$ cat config.mk
export PLATFORM = asap7
export DESIGN_NAME = mod_updown_counter
export DESIGN_NICKNAME = d
export VERILOG_FILES = /design/src/rtl/counter_pkg.sv /design/src/rtl/mod_updown_counter.sv
export SDC_FILE = /design/constraint.sdc
export NUM_CORES = 1
export LEC_CHECK = 0
export BUFFER_PORTS_ARGS = -buffer_cell BUFx3_ASAP7_75t_R
export CAP_MARGIN = 30
export CORE_MARGIN = 1
export CORE_UTILIZATION = 40
export CORNER = BC
export CTS_CLUSTER_SIZE = 30
export DETAILED_ROUTE_END_ITERATION = 8
export PLACE_DENSITY = 0.68
export SLEW_MARGIN = 0
export SYNTH_ARGS = -nofsm -noshare
export SYNTH_HDL_FRONTEND = slang
export SYNTH_SLANG_ARGS = --single-unit
$ cat constraint.sdc
# times in ps, capacitances in fF
create_clock -name clk -period 150 [get_ports clk]
set_input_delay 7.5 -clock clk [delete_from_list [all_inputs] [get_ports clk]]
set_output_delay 7.5 -clock clk [all_outputs]
set_load 10 [all_outputs]
$ cat src/rtl/counter_pkg.sv
// Shared definitions for the counter family.
package counter_pkg;

    // Behaviour of a counter when a step would leave 0..MODULUS-1.
    typedef enum logic {
        CNT_WRAP = 1'b0,
        CNT_SAT  = 1'b1
    } cnt_mode_e;

endpackage : counter_pkg

$ cat src/rtl/mod_updown_counter.sv
// Up/down modulo counter with synchronous load, wrap or saturate boundary
// handling, a terminal-count flag, a one-cycle boundary event pulse and
// sticky overflow/underflow flags.
module mod_updown_counter
    import counter_pkg::*;
#(
    parameter int        WIDTH   = 4,
    parameter longint    MODULUS = 16,
    parameter cnt_mode_e MODE    = CNT_WRAP
) (
    input  logic             clk,
    input  logic             rst,
    input  logic             en,
    input  logic             up,
    input  logic             load,
    input  logic [WIDTH-1:0] load_val,
    input  logic             clr_flags,
    output logic [WIDTH-1:0] count,
    output logic             tc,
    output logic             evt,
    output logic             ovf,
    output logic             unf
);

    // 64-bit limit so WIDTH=32 does not overflow the legality check.
    localparam longint MOD_LIM = 64'sd1 <<< WIDTH;

    if (WIDTH < 2 || WIDTH > 32) begin : g_bad_width
        $error("mod_updown_counter: WIDTH must be in 2..32");
    end
    if (MODULUS < 2 || MODULUS > MOD_LIM) begin : g_bad_modulus
        $error("mod_updown_counter: MODULUS must be in 2..2**WIDTH");
    end

    // One extra bit keeps the clamp compare and +1/-1 free of truncation.
    localparam logic [WIDTH:0] MAX_EXT  = (WIDTH+1)'(MODULUS - 1);
    localparam logic [WIDTH:0] ONE_EXT  = (WIDTH+1)'(1);
    localparam logic [WIDTH:0] ZERO_EXT = '0;

    logic [WIDTH:0] cnt_ext;
    logic [WIDTH:0] ld_ext;
    logic [WIDTH:0] nxt_ext;
    logic           at_top;
    logic           at_bot;
    logic           evt_nxt;
    logic           ovf_set;
    logic           unf_set;

    assign cnt_ext = {1'b0, count};
    assign ld_ext  = {1'b0, load_val};
    assign at_top  = (cnt_ext == MAX_EXT);
    assign at_bot  = (cnt_ext == ZERO_EXT);

    // Terminal count looks at the direction currently requested, not at en.
    assign tc = up ? at_top : at_bot;

    // Next count and boundary detection; load outranks counting.
    always_comb begin
        nxt_ext = cnt_ext;
        evt_nxt = 1'b0;
        ovf_set = 1'b0;
        unf_set = 1'b0;
        if (load) begin
            nxt_ext = (ld_ext > MAX_EXT) ? MAX_EXT : ld_ext;
        end else if (en) begin
            if (up) begin
                if (at_top) begin
                    evt_nxt = 1'b1;
                    ovf_set = 1'b1;
                    nxt_ext = (MODE == CNT_SAT) ? MAX_EXT : ZERO_EXT;
                end else begin
                    nxt_ext = cnt_ext + ONE_EXT;
                end
            end else begin
                if (at_bot) begin
                    evt_nxt = 1'b1;
                    unf_set = 1'b1;
                    nxt_ext = (MODE == CNT_SAT) ? ZERO_EXT : MAX_EXT;
                end else begin
                    nxt_ext = cnt_ext - ONE_EXT;
                end
            end
        end
    end

    // Registered count, event pulse and sticky flags; a boundary beats clr_flags.
    always_ff @(posedge clk) begin
        if (rst) begin
            count <= '0;
            evt   <= 1'b0;
            ovf   <= 1'b0;
            unf   <= 1'b0;
        end else begin
            count <= nxt_ext[WIDTH-1:0];
            evt   <= evt_nxt;
            ovf   <= ovf_set | (ovf & ~clr_flags);
            unf   <= unf_set | (unf & ~clr_flags);
        end
    end

endmodule : mod_updown_counter

==> results of run 1 <==
==> cells by family (layout without fill, tap and decap cells) <==
logic type / after synthesis / count (layout) / share of synthesized area, %
buffers and inverters: 12 / 42 / 9.98
xor gates and xnor gates: 3 / 3 / 7.32
AOI/OAI and AO/OA: 8 / 8 / 13.3
and+or+nand+nor: 25 / 25 / 38.4
DFF: 7 / 7 / 31.0
==> cell type report <==
type                       count  area, sq um
clock buffer                   4        0.292
tap                           28        0.816
fill                          87         4.80
multi-input combinational     36         4.05
timing repair buffer          27         2.46
sequential                     7         2.07
inverter                      11        0.612
==> layer usage <==
layer  routed length (um)  global-route usage, %  share of wire [%]  up-vias
M7                      0                      0                  0        -
M6                      0                      0                  0        0
M5                      9                   3.31                6.4        0
M4                     15                   2.86                 11       14
M3                     64                   9.41                 46       35
M2                     50                   10.2                 36      311
M1                      -                      -                  -      244
==> cell usage after synthesis, drive strengths merged (2+ instances only) <==
library cell  count  area (sq um)
OA21              2         0.204
NAND2             3         0.262
OR3               7         0.671
AND2              3         0.262
OAI21             2         0.233
NOR3              2         0.321
AND4              5         0.569
XNOR2             2         0.321
DFFHQN            7          2.04
INV              11         0.569
AND3              2         0.175
NOR2              2         0.175
==> critical path, cell delays in order (launching register included) <==
cell,delay (ps)
DFFHQNx2,50
INVx5,7
AND4x2,32
NAND2x2,10
NAND2x2,9
BUFx6f,17
==> cell usage in the layout (no fill, tap or decap) <==
cell and count:
OA211x2 1, BUFx2 5, AO21x1 1, AOI21x1 1, NOR2x1 2, XNOR2x2 2, DFFHQNx1 5, AO32x1 1
OR3x2 1, INVx3 1, INVx5 1, AND4x1 1, INVx1 8, OR3x1 5, OAI21x1 2, OR2x2 1
NOR3x1 2, BUFx6f 2, AND4x2 4, NAND2x2 3, OA21x2 2, BUFx3 24, AND2x2 3, INVx4 1
AND3x1 2, XOR2x2 1, DFFHQNx2 2, OR3x4 1
==> stage by stage <==
stage          instance area, sq um  utilization [%]
6_report                       10.3             68.2
5_1_grt                        10.3             68.2
4_1_cts                        10.1             66.7
3_5_place_dp                   9.14             60.5
3_3_place_gp                   9.14             60.5
2_1_floorplan                  6.75                -
==> repair_timing <==
action	CTS	global route
endpoints found under the hold margin	2	0
endpoints found under the setup margin	1	2
setup buffers	5	2
pin swaps	4	1
hold buffers	1	0
resized for setup	4	1
==> state kept, by name, indices dropped and copies added, names as in the netlist <==
| name | flops |
|---|---|
| count | 4 |
| evt | 1 |
| ovf | 1 |
| unf | 1 |
==> where the power goes <==
part / leakage (uW) / internal [uW] / switching, uW
clock: 0.000174 / 35.2 / 28.1
combinational: 0.00590 / 42.4 / 42.9
sequential: 0.00122 / 76.4 / 6.47
==> path summary, 6_finish.rpt <==
path,startpoint,end,slack (ps),depth (start not counted)
worst max-delay path,count[2],tc,-13,5
worst min-delay path,rst,unf,0.7,3
worst max register to register,count[0],count[1],-1,5
worst min register to register,ovf,ovf,44,2
==> flow_metrics.tcl, run 1 <==
set metrics [dict create \
    clk_pin_slew_ps 12 \
    ios 18 \
    synth_top_flop_cell "DFFHQNx1" \
    place_worst_setup_slack_ps 2.28 \
    p_leak_uw 0.00729 \
    nNetsFinal 96 \
    cp.required_ps 143 \
    synth_cells 55 \
    start_util_pct 43.5 \
    hold_viol_final 0 \
    cts_root_buf "BUFx2" \
    fp.coreArea_sq_um 15.1 \
    tightest_slew_ps 42.6 \
    viasPerCell 5.35 \
    failed_checks "negative setup slack" \
    setup_slack_ps -12.7 \
    hold_class "in2reg" \
    grt_usage_pct 5.20 \
    ys_ff_latch 7 \
    dp.cells 101 \
    end_kind "output pin" \
    cts_tree "built" \
    clock_path_buffers 2 \
    path_class "reg2out" \
    finalNonFillerCells 113 \
    async_reset_ff_share_pct 0 \
    die_width_um 6.05 \
    ant_nets 0 \
    slew_headroom_pct 86.7 \
    yosysUniqueCellTypes 24 \
    cts_made_buffers 3 \
    cts_sinks 7 \
    grt_max_degree 10 \
    grt_pass1_wl_um 232 \
    clk_latency_ps 28 \
    outcome "finished, violations left" \
    worstPathArrival_ps 155 \
    portBuffers 17 \
    dp_hpwl_um 101 \
    drc_errors 0 \
    cp_max_fo 3 \
    seq_area_frac_synth_pct 31.0 \
    totalWireLength_um 140 \
    power.density_nw_per_um2 22400 \
    dr.pass1.iters 3 \
    syn_area_per_cell_sq_um 0.120 \
    syn_area_sq_um 6.58 \
    num_rows 14 \
    setup_viol_count_final 2 \
    grt_overflow_total 0 \
    rsz0062_at_grt "yes" \
    synth_warnings 1 \
    fp.dieH_um 6.05 \
    drt_iter0_drc 11 \
    total_power_uw 231 \
    gp_congestion 0.464 \
    max-vdd-ir-drop_v 0.00526 \
    fin_skew_ps 1.19 \
    drive_above_1_share_pct 64.7 \
    whs_ps 0.667 \
    startpoint_type "register" \
    totalNegativeSetupSlack_ps -13.9 \
    fmax_mhz 6150 \
    max-cap-violations 0 \
    n_antenna_cell 0 \
    htreeDepth 1 \
    slew_viol_final 0 \
    finalCritPeriodShare_pct 108 \
    num_vias 604 \
    synth_nets 65 \
    areaGrowthSynthToFinish_pct 56.8 \
    wl_per_cell_um 1.24 \
    die-area_sq_um 36.7 \
    grt_pass1_vias 593 \
    period_minus_slack_ps 163 \
]
Note: power is estimated with default switching activity, not from simulation.
==> inputs of run 2 (changes only) <==
--- a/config.mk
+++ b/config.mk
@@ -10,6 +10,7 @@
 export CORE_MARGIN = 1
 export CORE_UTILIZATION = 40
 export CORNER = BC
+export CTS_BUF_LIST = BUFx4_ASAP7_75t_R BUFx8_ASAP7_75t_R
 export CTS_CLUSTER_SIZE = 30
 export DETAILED_ROUTE_END_ITERATION = 8
 export PLACE_DENSITY = 0.68
==> run 2 against run 1 <==
Compared with the run above:
- the run still ends with negative setup slack unresolved
- die area unchanged
- setup slack worse by 5.5 ps
- first-iteration DRC count down 55%
- routed wire length up 1.4%
- clock power up 43%
- critical path type unchanged
- highest routed layer unchanged
==> flow_metrics.tcl, run 2 (synthesized netlist as in run 1, its figures left out) <==
set metrics [dict create \
    largest_register "count" \
    pwr-share-clk_pct 34.8 \
    setup_slack_ps -18.2 \
    die-area_sq_um 36.7 \
    wl_per_cell_um 1.22 \
    grt_overflow_total 0 \
    fp.dieH_um 6.05 \
    reg2reg_slack_ps -2 \
    hold_class "in2reg" \
    failed_checks "negative setup slack" \
    n_antenna_cell 0 \
    worstPathArrival_ps 161 \
    fmax_mhz 5950 \
    startpoint_type "register" \
    final_common_cell "BUFx3" \
    slew_viol_final 0 \
    cp.required_ps 143 \
    wl_m4_um 14 \
    wirelength_m2_um 50 \
    cts_sinks 7 \
    drive_above_1_share_pct 65.9 \
    totalWireLength_um 142 \
    regArea_sq_um 2.07 \
    ant_nets 0 \
    cts_made_buffers 3 \
    die_width_um 6.05 \
    num_vias 616 \
    grt_max_degree 10 \
    setup_viol_count_final 2 \
    max-cap-violations 0 \
    grt_usage_pct 5.31 \
    finalNonFillerCells 116 \
    final_cell_mix "BUFx3 (24), INVx1 (8), OR3x1 (5), DFFHQNx1 (5)" \
    areaGrowthSynthToFinish_pct 61.9 \
    dr_wl_m3_um 68 \
    dpl_cell_area_sq_um 9.14 \
    rsz0062_at_grt "yes" \
    period_minus_slack_ps 168 \
    gp_congestion 0.464 \
    p_leak_uw 0.00762 \
    dp_hpwl_um 101 \
    cp_max_fo 3 \
    htreeDepth 1 \
    fillers 86 \
    cts_root_buf "BUFx4" \
    ios 18 \
    switching_share_pct 29.6 \
    dr.pass1.iters 3 \
    final_area_sq_um 10.6 \
    clk_latency_ps 34 \
    finalCritPeriodShare_pct 112 \
    start_util_pct 43.5 \
    end_kind "output pin" \
    slew_headroom_pct 87.0 \
    portBuffers 17 \
    intPower_uw 183 \
    hold_viol_final 0 \
    viasPerCell 5.31 \
    fin_skew_ps 0.690 \
    p_switching_uw 77.1 \
    dp.cells 101 \
    clk_pin_slew_ps 9 \
    nNetsFinal 99 \
    fp.coreArea_sq_um 15.1 \
    num_rows 14 \
    power.density_nw_per_um2 24400 \
    outcome "finished, violations left" \
    pwr-share-seq_pct 31.9 \
    largest_reg_flops 4 \
    clock_path_buffers 2 \
    tightest_slew_ps 41.7 \
    grt_pass1_vias 613 \
    grt_pass1_wl_um 237 \
    multi_input_area_sq_um 4.05 \
    drt_iter0_drc 5 \
    cts_tree "built" \
    max-vdd-ir-drop_v 0.00527 \
    highest-signal-layer "M5" \
    drc_errors 0 \
    path_class "reg2out" \
    combinationalPowerShare_pct 33.3 \
]
[run 2: changes by cell type in the layout (fill, tap and decap cells not counted), sizes merged]
cell	previous run	this run
BUF	31	34
[run 2: repair_timing]
| action | CTS | global route |
|---|---|---|
| pin swaps | 4 | 1 |
| setup endpoints to repair | 1 | 2 |
| gates resized for setup | 4 | 1 |
| hold buffers | 4 | 0 |
| gates cloned | 0 | 0 |
| setup buffers | 5 | 2 |
| hold endpoints to repair | 3 | 0 |
[run 2: routing by layer]
layer | up-vias | GRT usage, %
M1 | 250 | -
M2 | 318 | 10.2
M3 | 34 | 10.1
M4 | 14 | 2.74
M5 | 0 | 3.07
M6 | 0 | 0
M7 | - | 0
[run 2: stage by stage]
step	TNS [ps]	worst slack, ps	power (uW)	hold slack [ps]	utilization, %
5_1_grt	-24.8	-21.5	268	0.668	70.5
3_3_place_gp	0	3.46	159	25.0	60.5
3_5_place_dp	0	2.28	159	25.2	60.5
4_1_cts	-20.1	-17.8	260	0.106	68.9
2_1_floorplan	0	3.56	137	13.1	-
6_report	-20.0	-18.2	260	0.859	70.5
[run 2: worst max-delay path: stages, from the launching register on]
cell	delay, ps
DFFHQNx2	50
INVx5	7
AND4x2	32
NAND2x2	10
NAND2x2	9
BUFx6f	16
[run 2: power by group through the flow]
stage / logic, uW / registers, uW / clock network [uW]
after floorplan: 52.2 / 84.6 / 0
after global placement: 74.1 / 84.6 / 0
after detailed placement: 74.2 / 84.6 / 0
after CTS: 84.4 / 82.8 / 92.6
after global routing: 89.1 / 83.2 / 95.5
final: 86.6 / 83.0 / 90.4
[run 2: final cells by class]
cell class	instances	share of cell area, %
Clock buffer	4	3.84
Inverter	11	5.75
Multi-Input combinational cell	36	38.1
Sequential cell	7	19.5
Tap cell	28	7.67
Timing Repair Buffer	30	25.2
[run 2: final timing paths]
kind         cells past startpoint       end      start
min                              4       ovf  clr_flags
min reg2reg                      2       ovf        ovf
max reg2reg                      5  count[1]   count[0]
max                              5        tc   count[2]
==> inputs of run 3 (changes only) <==
--- a/config.mk
+++ b/config.mk
@@ -7,13 +7,15 @@
 export LEC_CHECK = 0
 export BUFFER_PORTS_ARGS = -buffer_cell BUFx3_ASAP7_75t_R
 export CAP_MARGIN = 30
+export CELL_PAD_IN_SITES_DETAIL_PLACEMENT = 0
+export CELL_PAD_IN_SITES_GLOBAL_PLACEMENT = 1
 export CORE_MARGIN = 1
 export CORE_UTILIZATION = 40
 export CORNER = BC
 export CTS_BUF_LIST = BUFx4_ASAP7_75t_R BUFx8_ASAP7_75t_R
 export CTS_CLUSTER_SIZE = 30
 export DETAILED_ROUTE_END_ITERATION = 8
-export PLACE_DENSITY = 0.68
+export PLACE_DENSITY = 0.83
 export SLEW_MARGIN = 0
 export SYNTH_ARGS = -nofsm -noshare
 export SYNTH_HDL_FRONTEND = slang
==> constraint.sdc (replaced) <==
# times in ps, capacitances in fF
create_clock -name clk -period 200 [get_ports clk]
set_input_delay 10 -clock clk [delete_from_list [all_inputs] [get_ports clk]]
set_output_delay 10 -clock clk [all_outputs]
set_load 10 [all_outputs]
==> run 3 against run 2 <==
Compared with the run above:
- clock power fell by 24%
- the flow now finishes without violations
- combinational power decreased by 39%
- routed wire length is 11% lower
==> flow_metrics.tcl, run 3 (synthesized netlist as in run 1, its figures left out) <==
set metrics [dict create \
    end_kind "output pin" \
    path_class "reg2out" \
    fin_skew_ps 0.386 \
    cts_made_buffers 3 \
    ios 18 \
    max-cap-violations 0 \
    place_worst_setup_slack_ps 48.2 \
    largest_register "count" \
    fillers 91 \
    die_width_um 6.05 \
    htreeDepth 1 \
    grt_max_degree 10 \
    fp.coreArea_sq_um 15.1 \
    finalNonFillerCells 106 \
    n_antenna_cell 0 \
    clock_path_buffers 2 \
    clk_latency_ps 34 \
    drc_errors 0 \
    cts_root_buf "BUFx4" \
    hold_viol_final 0 \
    rsz0062_at_grt "no" \
    portBuffers 17 \
    power.density_nw_per_um2 19500 \
    slew_headroom_pct 87.0 \
    whs_ps 1.91 \
    clk_pin_slew_ps 9 \
    post-cts-setup-buffers 0 \
    largest_reg_flops 4 \
    path_common_cell "NAND2x1" \
    nNetsFinal 89 \
    setup_slack_ps 11.2 \
    setup_viol_count_final 0 \
    slew_viol_final 0 \
    hold_class "in2reg" \
    start_util_pct 43.5 \
    worstRegToRegCells 4 \
    slowest_delay_ps 50 \
    drive_above_1_share_pct 55.1 \
    max-vdd-ir-drop_v 0.00402 \
    period_minus_slack_ps 189 \
    p_leak_uw 0.00620 \
    post_cts_resized 0 \
    final_common_cell "BUFx3" \
    totalWireLength_um 127 \
    dp_hpwl_um 97.7 \
    min_path_cells 2 \
    die-area_sq_um 36.7 \
    outcome "finished, final reports clean" \
    final_area_sq_um 9.42 \
    dpl_cell_area_sq_um 8.79 \
    startpoint_type "register" \
    dp.cells 99 \
    cp.required_ps 190 \
    totalNegativeSetupSlack_ps 0 \
    wl_per_cell_um 1.20 \
    grt_usage_pct 4.62 \
    final_cell_mix "BUFx3 (17), INVx1 (8), DFFHQNx1 (7), OR3x1 (5)" \
    tightest_slew_ps 41.6 \
    viasPerCell 5.27 \
    slowest_stage "DFFHQNx1" \
    grt_overflow_total 0 \
    finalCritPeriodShare_pct 94.4 \
    worstPathArrival_ps 179 \
    fmax_mhz 5300 \
    grt_pass1_vias 502 \
    ant_nets 0 \
    areaGrowthSynthToFinish_pct 43.2 \
    cp_max_fo 5 \
    cts_sinks 7 \
    grt_pass1_wl_um 202 \
    gp_congestion 0.470 \
    cts_tree "built" \
    dr.pass1.iters 1 \
    path_cells "INVx2 -> AND4x2 -> NAND2x1 -> NAND2x1 -> BUFx3" \
    fp.dieH_um 6.05 \
    num_rows 14 \
    drt_iter0_drc 0 \
    num_vias 559 \
]
[run 3: cell types whose count changed in the layout (fill, tap and decap cells not counted), sizes merged]
cell / before / now
BUF: 34 / 24
[run 3: worst max-delay path: cells and delay by family (launching register included)]
kind	cells	cell delay, ps
flops	1	50
simple gates	3	58
buf+inv	2	34
[run 3: metrics by stage]
stage	utilization (%)	power, uW
after floorplan	-	101
after global placement	58.2	116
after detailed placement	58.2	116
after CTS	62.4	184
after global routing	62.4	187
final	62.4	184
[run 3: path summary, 6_finish.rpt]
check,to,slack [ps],startpoint
worst max register to register,count[1],55,count[0]
worst min-delay path,count[1],2,load
worst min register to register,unf,44,unf
worst max-delay path,tc,11,count[0]
[run 3: what timing repair did]
action	4_1_cts	5_1_grt
hold buffers	3	0
endpoints found under the hold margin	2	0
setup endpoints to repair	0	0
[run 3: final cells by class]
| type | instances | area, sq um | area share (%) |
|---|---|---|---|
| multi-input combinational | 36 | 3.88 | 41.2 |
| sequential | 7 | 2.04 | 21.7 |
| timing repair buffer | 20 | 1.71 | 18.1 |
| tap | 28 | 0.816 | 8.67 |
| inverter | 11 | 0.569 | 6.04 |
| clock buffer | 4 | 0.408 | 4.33 |
[run 3: per-layer routing]
layer	share of wire, %	routed length (um)	global-route usage, %	up-vias
M1	-	-	-	230
M7	0	0	0	-
M5	7.1	9	4.66	0
M2	43	55	10.4	282
M3	39	50	7.04	35
M4	9.4	12	1.07	12
M6	0	0	0	0
[run 3: report_power, final]
part / switching [uW] / internal, uW
Combinational: 28.7 / 24.5
Clock: 21.2 / 47.3
Sequential: 4.90 / 57.0
Total: 54.8 / 129
